===== src/rtl/branch_predictor_btb.sv =====
// branch_predictor_btb: tagged BTB + 2-bit BHT direction predictor; gshare BHT indexing when BRANCH_PRED_GSHARE_EN is defined
module branch_predictor_btb #(
  parameter int ENTRIES = 16,
  parameter int TAG_W   = 8,
  parameter int GHR_W   = $clog2(ENTRIES)
) (
  input  logic        clk,
  input  logic        rst,
  input  logic [31:0] lookup_pc,
  input  logic        lookup_is_branch,
  output logic        predicted_taken,
  output logic [31:0] predicted_address,
  output logic        sel,
  input  logic        upd_valid,
  input  logic [31:0] upd_pc,
  input  logic        upd_taken,
  input  logic [31:0] upd_target,
  input  logic        upd_pred_taken,
  output logic        mispredict,
  output logic [31:0] mispredict_count,
  output logic [31:0] branch_count
);
  localparam int IDX_W = $clog2(ENTRIES);
  logic             valid_q  [ENTRIES];
  logic             valid_d  [ENTRIES];
  logic [TAG_W-1:0] tag_q    [ENTRIES];
  logic [TAG_W-1:0] tag_d    [ENTRIES];
  logic [31:0]      target_q [ENTRIES];
  logic [31:0]      target_d [ENTRIES];
  logic [1:0]       bht_q    [ENTRIES];
  logic [1:0]       bht_d    [ENTRIES];
  logic             mispredict_q, mispredict_d;
  logic [31:0]      mp_cnt_q, mp_cnt_d;
  logic [31:0]      branch_cnt_q, branch_cnt_d;
  logic [IDX_W-1:0] l_idx, u_idx, l_bidx, u_bidx;
  logic [TAG_W-1:0] l_tag, u_tag;
  logic [1:0]       u_ctr;
  logic             hit;
  logic             unused_bits;
  assign l_idx = lookup_pc[IDX_W+1:2];
  assign u_idx = upd_pc[IDX_W+1:2];
  assign l_tag = lookup_pc[IDX_W+2 +: TAG_W];
  assign u_tag = upd_pc[IDX_W+2 +: TAG_W];
  assign unused_bits = ^{lookup_pc[31:IDX_W+TAG_W+2], lookup_pc[1:0], upd_pc[31:IDX_W+TAG_W+2], upd_pc[1:0]};

`ifdef BRANCH_PRED_GSHARE_EN
  // Global history is non-speculative: it only shifts in resolved outcomes
  logic [GHR_W-1:0] ghr_q, ghr_d;
  assign ghr_d  = upd_valid ? GHR_W'({ghr_q, upd_taken}) : ghr_q;
  assign l_bidx = l_idx ^ IDX_W'(ghr_q);
  assign u_bidx = u_idx ^ IDX_W'(ghr_q);
  // History register
  always_ff @(posedge clk or negedge rst)
    if (!rst) ghr_q <= '0;
    else      ghr_q <= ghr_d;
`else
  localparam int unused_ghr_w = GHR_W;
  assign l_bidx = l_idx;
  assign u_bidx = u_idx;
`endif

  // Lookup reads the registered tables only, so a same-cycle update is not bypassed
  always_comb begin
    hit               = valid_q[l_idx] && (tag_q[l_idx] == l_tag);
    predicted_taken   = lookup_is_branch && hit && bht_q[l_bidx][1];
    sel               = predicted_taken;
    predicted_address = predicted_taken ? target_q[l_idx] : lookup_pc + 32'd4;
  end

  assign u_ctr = bht_q[u_bidx];

  // Table next state: counter saturates at 0/3; only taken branches (re)allocate the BTB entry
  always_comb begin
    valid_d  = valid_q;
    tag_d    = tag_q;
    target_d = target_q;
    bht_d    = bht_q;
    if (upd_valid) begin
      bht_d[u_bidx] = upd_taken ? (&u_ctr ? u_ctr : u_ctr + 2'd1) : (|u_ctr ? u_ctr - 2'd1 : u_ctr);
      if (upd_taken) begin
        valid_d[u_idx]  = 1'b1;
        tag_d[u_idx]    = u_tag;
        target_d[u_idx] = upd_target;
      end
    end
  end

  // Statistics next state: both counters stick at all-ones
  always_comb begin
    mispredict_d = upd_valid && (upd_taken != upd_pred_taken);
    branch_cnt_d = (upd_valid && branch_cnt_q != '1) ? branch_cnt_q + 32'd1 : branch_cnt_q;
    mp_cnt_d     = (mispredict_d && mp_cnt_q != '1) ? mp_cnt_q + 32'd1 : mp_cnt_q;
  end

  // Table registers; counters reset to weakly not-taken
  always_ff @(posedge clk or negedge rst)
    if (!rst) begin
      for (int i = 0; i < ENTRIES; i++) begin
        valid_q[i]  <= 1'b0;
        tag_q[i]    <= '0;
        target_q[i] <= '0;
        bht_q[i]    <= 2'b01;
      end
    end else begin
      valid_q  <= valid_d;
      tag_q    <= tag_d;
      target_q <= target_d;
      bht_q    <= bht_d;
    end

  // Mispredict pulse and statistics registers
  always_ff @(posedge clk or negedge rst)
    if (!rst) begin
      mispredict_q <= 1'b0;
      mp_cnt_q     <= '0;
      branch_cnt_q <= '0;
    end else begin
      mispredict_q <= mispredict_d;
      mp_cnt_q     <= mp_cnt_d;
      branch_cnt_q <= branch_cnt_d;
    end

  assign mispredict       = mispredict_q;
  assign mispredict_count = mp_cnt_q;
  assign branch_count     = branch_cnt_q;
endmodule


===== config.mk =====
export PLATFORM = asap7
export DESIGN_NAME = branch_predictor_btb
export DESIGN_NICKNAME = d
export VERILOG_FILES = /design/src/rtl/branch_predictor_btb.sv
export SDC_FILE = /design/constraint.sdc
export NUM_CORES = 1
export LEC_CHECK = 0
export ABC_AREA = 1
export BUFFER_PORTS_ARGS = -buffer_cell BUFx2_ASAP7_75t_R
export CORE_MARGIN = 1.2
export CORE_UTILIZATION = 30
export CORNER = BC
export DETAILED_ROUTE_END_ITERATION = 7
export SLEW_MARGIN = 20
export SYNTH_ARGS = -nofsm -noshare
export SYNTH_HDL_FRONTEND = slang
export SYNTH_SLANG_ARGS = --single-unit

===== constraint.sdc =====
# times in ps, capacitances in fF
create_clock -name clk -period 415 [get_ports clk]
set_input_delay 83 -clock clk [delete_from_list [all_inputs] [get_ports clk]]
set_output_delay 83 -clock clk [all_outputs]
set_load 0.5 [all_outputs]

==> summary.md, run 1 <==
| Metric | Value |
|---|---|
| Status | `finished, violations left` |
| Failing checks | `negative setup slack` |
| Slew headroom | `0.150` |
| Adder-cell share of the synthesized area | `0` |
| Critical Path Slowest Stage Cell | `XOR2x2` |
| Post-synthesis cell type count | `45` |
| Mapped Cells | `about 4.2k` |
| Commonest cells after routing, fill and taps aside | `NOR2x1 (940), DFFASRHQNx1 (753), TIEHIx1 (753)` |
| M2 Routed Length | `about 6200 µm` |
| Sink Count | `approximately 750` |
| Simple-Gate Fraction of Synth Area | `0.222` |
| Largest net degree at the start of global routing | `around 150` |
| Num rows | `around 170` |
| Initial DRC count | `984` |
| MaxCap Viol Count | `0` |
| Crit path time final | `425 ps` |
| Fin crit share | `1.02` |
| Detail Route Antenna Nets | `0` |
| Sequential fraction of the synthesis area | `0.471` |
| Syn_area_per_cell | `~0.14 µm²` |
| Die span in y | `roughly 47 µm` |
| Worst-Skew Late Latency | `73 ps` |
| R2R depth | `14` |
| Critical path buffers and inverters | `6` |
| Largest fanout on the critical path | `10` |
| Main combinational cell family by area after synthesis | `compound AO/OA/AOI/OAI gates` |
| CTS Buffer Depth | `3` |
| Fmax | `~2400 MHz` |
| Hold_buf cts | `0` |
| Critical path arrival | `about 340 ps` |
| Placed insts | `5439` |
| Final nets | `5197` |
| Die Wd | `between 40 and 50 µm` |
| Io pins | `201` |
| Synth warn | `1` |
| CTS root buf | `BUFx16f` |
| Initial Utilization | `0.303` |
| Fin cells | `5541` |
| VDD IR max | `5.22 mV` |
| WS Path Type | `in2out` |
| Post-Route WL | `roughly 16000 µm` |
| ANT cells | `0` |
| Final Hold Fails | `0` |
| Power per cell area | `about 12000 mW/mm²` |
| Core area | `~0.0020 mm²` |
| Drt wl/cell | `2.92 µm` |
| Crit end category | `primary output` |
| CP max stage delay | `about 27 ps` |
| Max Transition Viols Final | `0` |
| Synth top area share | `0.471` |
| Worst Max-Slew Pin Slew | `272 ps` |
| Worst R2R Start | `branch_count[1]$_DFFE_PN0P_` |
| Mean number of vias per cell | `7.72` |
| Post-synth ARST share | `1.00` |
| Crit-path cells | `BUFx4f > INVx3 > NOR2x1 > BUFx6f > AOI22x1 > AOI21x1 > OA21x2 > NOR2x1 > BUFx3 > XOR2x2 > NAND3x2 > BUFx6f > OAI21x1 > NAND2x1 > BUFx3` |
| Global-route wire length before repair | `between 20000 and 25000 µm` |
| CTS tree | `done` |
| Compound-Gate Fraction of Synth Area | `0.225` |
| Ys flop type | `DFFASRHQNx1` |
| DIE AREA | `between 0.002 and 0.0025 mm²` |
| Htree depth | `2` |
| M3 wire len | `7960 µm` |
| Remaining DRCs | `0` |
| R2r endpoint | `branch_count[1]$_DFFE_PN0P_` |
| Vias | `42.8k` |
| Hold crit path type | `in2async` |
| GRT overflow | `0` |
| Reg2Reg Setup Slack | `80 ps` |
| Setup TNS | `-193 ps` |
| Top delay family on crit path | `buffers and inverters` |
| Crit start category | `input port` |
| Static leakage | `around 0.34 µW` |
| Total GRT Usage | `0.0837` |
| # fillers | `just over 9k` |
| Synth-to-layout area growth | `14.7%` |
| RSZ-0062 raised after global routing | `true` |
| Fraction of layout cells with a size suffix above 1 | `0.192` |
| Commonest non-fill, non-tap cell in the layout | `NOR2x1` |
| Vias in the first global route | `37.0k` |
| Seq cells post-synth | `between 700 and 800` |
| Worst-path clk slew | `between 10 and 15 ps` |
| Cell taking the most area after synthesis | `DFFASRHQNx1` |
| Number of buffers created by CTS | `43` |
| Xor-xnor portion of the synthesized cell area | `0.0185` |
| Gpl congestion | `roughly 0.58` |
| WL M4 | `approximately 1500 µm` |
| Final setup fails | `32` |
| Setup ws final | `-9.78 ps` |
| DR pass1 iterations | `4` |
| Post-Synthesis Cell Area | `606 µm²` |
| Worst Skew | `7.53 ps` |
| DP Wirelength | `10900 µm` |
| PortBufs | `180` |
| Worst EP required | `332 ps` |
| Area contributors post-synth | `DFFASRHQNx1 (47%), NOR2x1 (14%), AO21x1 (9.8%), BUFx2 (3.3%), NAND2x1 (2.9%)` |
[metal layers]
layer	GRT usage	part of all wire
M2	0.203	0.38
M3	0.172	0.49
M4	0.0156	0.095
M5	0.0171	0.028
M6	0	0.00019
M7	0	0
[how the worst max path moves through the flow]
stage,start,to,slack (ps),cells after the start
after global placement,lookup_pc[2],predicted_address[10],-30,15
after CTS,tag_q[110]$_DFFE_PN0P_,predicted_address[29],-8,12
after detailed placement,lookup_pc[2],predicted_address[2],-33,15
after global routing,lookup_pc[2],predicted_address[29],-17,16
final,lookup_pc[3],predicted_address[25],-10,15
after floorplan,lookup_pc[5],predicted_address[22],40,11
[layout make-up]
| class | instances | area, µm² | share of cell area |
|---|---|---|---|
| clock buffers | 69 | 22.5 | 0.0324 |
| clock inverters | 9 | 1.05 | 0.00151 |
| inverters | 276 | 12.3 | 0.0178 |
| multi-input cells | 2825 | 283 | 0.407 |
| flip-flops and latches | 753 | 285 | 0.411 |
| well taps | 413 | 12.0 | 0.0173 |
| tie cells | 753 | 32.9 | 0.0474 |
| repair buffers | 442 | 45.4 | 0.0654 |
| repair inverters | 1 | 0.0583 | 0.0000839 |
[power by group]
part | internal (µW) | total, µW | switching (µW)
Clock | 1610 | 2620 | 1010
Sequential | 3310 | 3820 | 510
Combinational | 1160 | 2230 | 1080
[worst reg2reg max path: cells and delay by family (launching register included)]
kind / cells / stage delay, ps
compound gates: 1 / 36
buf+inv: 2 / 41
xor+xnor: 1 / 25
simple gates: 10 / 168
flops: 1 / 54
[through the flow]
stage	util	total power (µW)	instance area [µm²]	hold WS, ps	worst slack [ps]
4_1_cts	0.347	8690	693	8.59	-7.79
2_1_floorplan	-	5690	639	35.2	39.8
6_report	0.348	8680	695	24.9	-9.78
5_1_grt	0.348	8920	695	24.1	-16.6
3_3_place_gp	0.333	6050	665	36.8	-30.4
3_5_place_dp	0.333	6070	665	36.9	-33.2
[cells by family after synthesis]
group | Yosys count
AOI/OAI and AO/OA | 1301
xor gates and xnor gates | 70
buffers and inverters | 606
DFF | 753
other | 1
and+or+nand+nor | 1453
[cell usage after synthesis (24+ instances only)]
cell type / instances
AND3x1: 97
INVx1: 268
NAND3x1: 61
AND2x2: 43
BUFx2: 278
OAI21x1: 125
NAND2x1: 199
OA211x2: 59
OAI22x1: 24
OR5x1: 28
NOR2x1: 943
AOI22x1: 34
OA21x2: 122
XOR2x2: 65
BUFx3: 24
AO21x1: 679
DFFASRHQNx1: 753
AOI21x1: 145
OA22x2: 77
[sequential cells by signal (all words and copies together), names as in the netlist]
register / cells
mispredict_count: 32
tag_q: 128
mispredict: 1
branch_count: 32
valid_q: 16
bht_q: 32
target_q: 512
[repair_timing]
item                                    in CTS  in global routing
endpoints found under the setup margin      32                 32
gates cloned                                 5                  1
gates resized for setup                     50                  9
pin swaps                                   43                 15
setup buffers                               12                  4
hold endpoints to repair                     0                  0
No activity file was read; power rests on OpenSTA's default activity.
==> inputs of run 2 (changes only) <==
--- a/config.mk
+++ b/config.mk
@@ -11,6 +11,7 @@
 export CORE_UTILIZATION = 30
 export CORNER = BC
 export DETAILED_ROUTE_END_ITERATION = 7
+export SKIP_CTS_REPAIR_TIMING = 1
 export SLEW_MARGIN = 20
 export SYNTH_ARGS = -nofsm -noshare
 export SYNTH_HDL_FRONTEND = slang
==> summary.md, run 2 (synthesis gave the netlist of run 1 again) <==
| Metric | Value |
|---|---|
| Fmax | `between 2000 and 2500 MHz` |
| RSZ-0062 raised after global routing | `true` |
| Post-place setup slack | `-33.2 ps` |
| Dpl cell area | `approximately 670 µm²` |
| VDD IR max | `5.22 mV` |
| GRT M3 Usage | `0.171` |
| DR pass1 iterations | `4` |
| CTS tree | `done` |
| Htree depth | `2` |
| CP max stage delay | `between 15 and 20 ps` |
| Commonest non-fill, non-tap cell in the layout | `NOR2x1` |
| Number of buffers created by CTS | `43` |
| DIE AREA | `roughly 0.0022 mm²` |
| Hold crit path type | `in2async` |
| Remaining DRCs | `0` |
| MaxCap Viol Count | `0` |
| Detail Route Antenna Nets | `0` |
| Failing checks | `negative setup slack` |
| Global-route wire length before repair | `approximately 23000 µm` |
| GR Util M4 | `0.0157` |
| Mean number of vias per cell | `approximately 7.7` |
| Max Transition Viols Final | `0` |
| Vias in the first global route | `roughly 37k` |
| Static leakage | `0.344 µW` |
| Status | `finished, violations left` |
| Power per cell area | `about 12000 mW/mm²` |
| Commonest cells after routing, fill and taps aside | `NOR2x1 (940), DFFASRHQNx1 (753), TIEHIx1 (753)` |
| Worst Skew | `between 6 and 7 ps` |
| Io pins | `between 200 and 250` |
| Core area | `approximately 0.0020 mm²` |
| Worst path most repeated cell | `BUFx6f` |
| Final setup fails | `32` |
| Crit path time final | `430 ps` |
| Final nets | `a little over 5k` |
| Critical Path Slowest Stage Cell | `BUFx12f` |
| Worst Max-Slew Pin Slew | `274 ps` |
| Max FFs per register | `a little over 500` |
| WS Path Type | `in2out` |
| Total GRT Usage | `0.0832` |
| Final Hold Fails | `0` |
| DP Wirelength | `approximately 11000 µm` |
| Crit end category | `primary output` |
| Worst EP required | `around 330 ps` |
| Vias | `42.7k` |
| Final Cell Area | `roughly 700 µm²` |
| Drt wl/cell | `approximately 3 µm` |
| Num rows | `~170` |
| Critical path arrival | `~350 ps` |
| Largest fanout on the critical path | `7` |
| Grt peak-use layer | `M2` |
| Post-Route WL | `16100 µm` |
| Crit-path cells | `BUFx12f > INVx6 > BUFx6f > NAND2x2 > BUFx6f > NOR2x2 > NOR2x1 > AOI21x1 > OAI21x1 > NAND3x1 > NAND2x1 > NAND3x1 > NOR2x2 > BUFx6f > BUFx12f > NAND3x2 > NAND2x1 > BUFx2` |
| CTS Buffer Depth | `3` |
| Largest regs | `target_q x512, tag_q x128` |
| R2R depth | `14` |
| Sink Count | `753` |
| Worst-path clk slew | `14 ps` |
| Reg2Reg Setup Slack | `approximately 80 ps` |
| M2 Use GR | `0.201` |
| GRT overflow | `0` |
| Synth-to-layout area growth | `15.0%` |
| Die span in y | `roughly 47 µm` |
| Crit start category | `input port` |
| Fraction of layout cells with a size suffix above 1 | `0.195` |
| PortBufs | `between 150 and 200` |
| Largest net degree at the start of global routing | `145` |
| Gpl congestion | `approximately 0.58` |
| CTS root buf | `BUFx16f` |
| Setup ws final | `-15.4 ps` |
| Fin crit share | `1.04` |
| ANT cells | `0` |
| Slew headroom | `0.143` |
| Worst-Skew Late Latency | `between 70 and 80 ps` |
| Initial DRC count | `around 900` |
| Storage cell area | `about 290 µm²` |
| Die Wd | `between 40 and 50 µm` |
| Initial Utilization | `0.303` |
| # fillers | `9116` |
| Largest register by flop count | `target_q` |
| Area of the multi-input gates | `around 290 µm²` |
## run 2: worst max-delay path, delay by kind of cell
| family | cells | cell delay [ps] |
|---|---|---|
| buffers and inverters | 7 | 105 |
| AO/OA/AOI/OAI | 2 | 24 |
| AND/OR/NAND/NOR | 9 | 112 |
## run 2: cell type report
class / count / area share
multi-input cells: 2825 / 0.409
clock buffers: 69 / 0.0323
repair buffers: 442 / 0.0649
flip-flops and latches: 753 / 0.410
tie cells: 753 / 0.0473
clock inverters: 9 / 0.00151
inverters: 276 / 0.0177
well taps: 413 / 0.0173
repair inverters: 1 / 0.0000837
## run 2: per-stage QoR
stage | utilization | cells | hold WS, ps | setup TNS (ps) | total power [µW]
after floorplan | - | 4936 | 35.2 | 0 | 5690
after global placement | 0.333 | 5439 | 36.8 | -861 | 6050
after detailed placement | 0.333 | 5439 | 36.9 | -901 | 6070
after CTS | 0.345 | 5517 | 8.59 | -938 | 8680
after global routing | 0.349 | 5541 | 24.1 | -553 | 8930
final | 0.349 | 5541 | 25.8 | -387 | 8690
## run 2: final timing paths
check                                            startpoint                           to
worst max-delay path                           lookup_pc[2]        predicted_address[26]
worst min-delay path                                    rst    target_q[103]$_DFFE_PN0P_
worst max register to register  branch_count[1]$_DFFE_PN0P_  branch_count[1]$_DFFE_PN0P_
worst min register to register       valid_q[3]$_DFFE_PN0P_       valid_q[3]$_DFFE_PN0P_
max in group asynchronous                               rst         tag_q[9]$_DFFE_PN0P_
min in group clk                                  upd_taken       valid_q[7]$_DFFE_PN0P_
## run 2: routing by layer
layer  vias up  wire length (µm)
M5           2               466
M7           -                 0
M4         248              1550
M1       14916                 -
M6           2                 0
M3        2503              7960
M2       25071              6160
## run 2: power by group
group / total [µW] / internal (µW) / switching, µW
sequential: 3820 / 3310 / 510
combinational: 2240 / 1160 / 1090
clock: 2620 / 1610 / 1010
==> inputs of run 3 (changes only) <==
==> constraint.sdc (replaced) <==
# times in ps, capacitances in fF
create_clock -name clk -period 504 [get_ports clk]
set_input_delay 100.8 -clock clk [delete_from_list [all_inputs] [get_ports clk]]
set_output_delay 100.8 -clock clk [all_outputs]
set_load 0.5 [all_outputs]
==> summary.md, run 3 (synthesis gave the netlist of run 1 again) <==
| Metric | Value |
|---|---|
| Status | `completed` |
| Worst-path clk slew | `~13 ps` |
| Drt wl/cell | `between 2 and 3 µm` |
| CP max stage delay | `24 ps` |
| Detail Route Antenna Nets | `0` |
| Worst Skew | `just under 8 ps` |
| Die Wd | `~47 µm` |
| Storage cell area | `approximately 290 µm²` |
| Initial Utilization | `0.303` |
| Critical path buffers and inverters | `7` |
| VDD IR max | `slightly above 4 mV` |
| Post-layout util | `0.340` |
| Vias | `42.3k` |
| Largest register by flop count | `target_q` |
| Top delay family on crit path | `buffers and inverters` |
| Core area | `~0.0020 mm²` |
| Largest fanout on the critical path | `21` |
| Commonest cells after routing, fill and taps aside | `NOR2x1 (942), DFFASRHQNx1 (753), TIEHIx1 (753)` |
| Hold_sp | `valid_q[2]$_DFFE_PN0P_` |
| Global-route wire length before repair | `23100 µm` |
| MaxCap Viol Count | `0` |
| Total GRT Usage | `0.0823` |
| Crit-path cells | `BUFx2 > INVx3 > BUFx6f > BUFx6f > NOR2x1 > OAI21x1 > INVx1 > OAI21x1 > AOI21x1 > OAI21x1 > NAND2x1 > NAND3x1 > NOR2x2 > BUFx12f > NAND3x1 > NAND2x1 > BUFx2` |
| Commonest non-fill, non-tap cell in the layout | `NOR2x1` |
| Critical Path Slowest Stage Cell | `BUFx6f` |
| Worst-Skew Late Latency | `75 ps` |
| Worst path most repeated cell | `OAI21x1` |
| Synth-to-layout area growth | `12.2%` |
| Power per cell area | `10400 mW/mm²` |
| CTS Buffer Depth | `3` |
| Worst Max-Slew Pin Slew | `between 200 and 250 ps` |
| Fmax | `roughly 2000 MHz` |
| Number of buffers created by CTS | `42` |
| Hold EP | `valid_q[2]$_DFFE_PN0P_` |
| RSZ-0062 raised after global routing | `false` |
| Crit path time final | `just under 500 ps` |
| Worst EP required | `between 400 and 500 ps` |
| Crit end category | `primary output` |
| CTS tree | `done` |
| Remaining DRCs | `0` |
| Critical path arrival | `approximately 390 ps` |
| Fin cells | `5431` |
| Mean number of vias per cell | `7.78` |
| Reg2Reg Setup Slack | `~140 ps` |
| R2R depth | `14` |
| Area of the multi-input gates | `around 280 µm²` |
| Die span in y | `47.3 µm` |
| Htree depth | `2` |
| CTS root buf | `BUFx16f` |
| Io pins | `approximately 200` |
| Final Hold Fails | `0` |
| Final nets | `5089` |
| R2r endpoint | `branch_count[1]$_DFFE_PN0P_` |
| GRT overflow | `0` |
| Final setup fails | `0` |
| Initial DRC count | `991` |
| Crit start category | `input port` |
| DIE AREA | `about 0.0022 mm²` |
| Placed insts | `about 5.4k` |
| Hold crit path type | `reg2reg` |
| Worst R2R Start | `branch_count[1]$_DFFE_PN0P_` |
| # fillers | `9041` |
| DP Wirelength | `~10000 µm` |
| Fin crit share | `0.983` |
| Largest net degree at the start of global routing | `between 90 and 100` |
| DR pass1 iterations | `4` |
| Largest regs | `target_q x512, tag_q x128` |
| Num rows | `~170` |
| Post-Route WL | `roughly 16000 µm` |
| Final total power | `just over 7000 µW` |
| Gpl congestion | `roughly 0.57` |
| Min-Delay Path Depth | `1` |
| Sink Count | `753` |
| PortBufs | `180` |
| Fraction of layout cells with a size suffix above 1 | `0.173` |
| ANT cells | `0` |
| WS Path Type | `in2out` |
| Max Transition Viols Final | `0` |
| Vias in the first global route | `between 30k and 40k` |
| Static leakage | `0.326 µW` |
| Max FFs per register | `about 500` |
| Slew headroom | `0.270` |
| Setup TNS | `0 ps` |
## run 3: cell types whose count changed in the layout (fill, tap and decap cells not counted), moves of 8 or more
cell / change
BUFx8: -11
BUFx3: -63
BUFx6f: -29
NAND3x2: -20
NAND3x1: +20
BUFx12f: -8
## run 3: final cells by class
cell class | count | share of cell area
Tap cell | 413 | 0.0177
Clock buffer | 60 | 0.0318
Multi-Input combinational cell | 2824 | 0.415
Clock inverter | 15 | 0.00206
Timing Repair Buffer | 337 | 0.0464
Tie cell | 753 | 0.0485
Inverter | 276 | 0.0180
Sequential cell | 753 | 0.420
## run 3: how the worst max path moves through the flow
| stage | slack (ps) | depth (start not counted) | from | to |
|---|---|---|---|---|
| final | 9 | 17 | lookup_pc[2] | predicted_address[3] |
| after global routing | 1 | 15 | lookup_pc[2] | predicted_address[2] |
| after CTS | 12 | 15 | lookup_pc[2] | predicted_address[0] |
| after detailed placement | 13 | 15 | lookup_pc[2] | predicted_address[0] |
| after global placement | 15 | 15 | lookup_pc[2] | predicted_address[5] |
| after floorplan | 93 | 11 | lookup_pc[5] | predicted_address[22] |
## run 3: through the flow
stage	worst slack, ps	hold slack [ps]	cell area, µm²
after detailed placement	13.1	37.1	656
after CTS	12.4	31.6	679
final	8.65	37.8	679
after global routing	1.44	38.4	679
after global placement	15.5	36.8	656
after floorplan	93.2	35.2	639
## run 3: power breakdown
part           total (µW)  leakage [µW]  switching, µW  internal, µW
Clock                2150        0.0233            852          1300
Sequential           3140        0.0905            417          2730
Combinational        1800         0.212            876           923
Total                7100         0.326           2140          4950
## run 3: routing by layer
metal	wire length, µm	vias to the layer above	track usage
M7	0	-	0
M3	7920	2464	0.170
M4	1570	232	0.0188
M1	-	14713	-
M2	5980	24850	0.195
M5	463	0	0.0173
M6	0	0	0
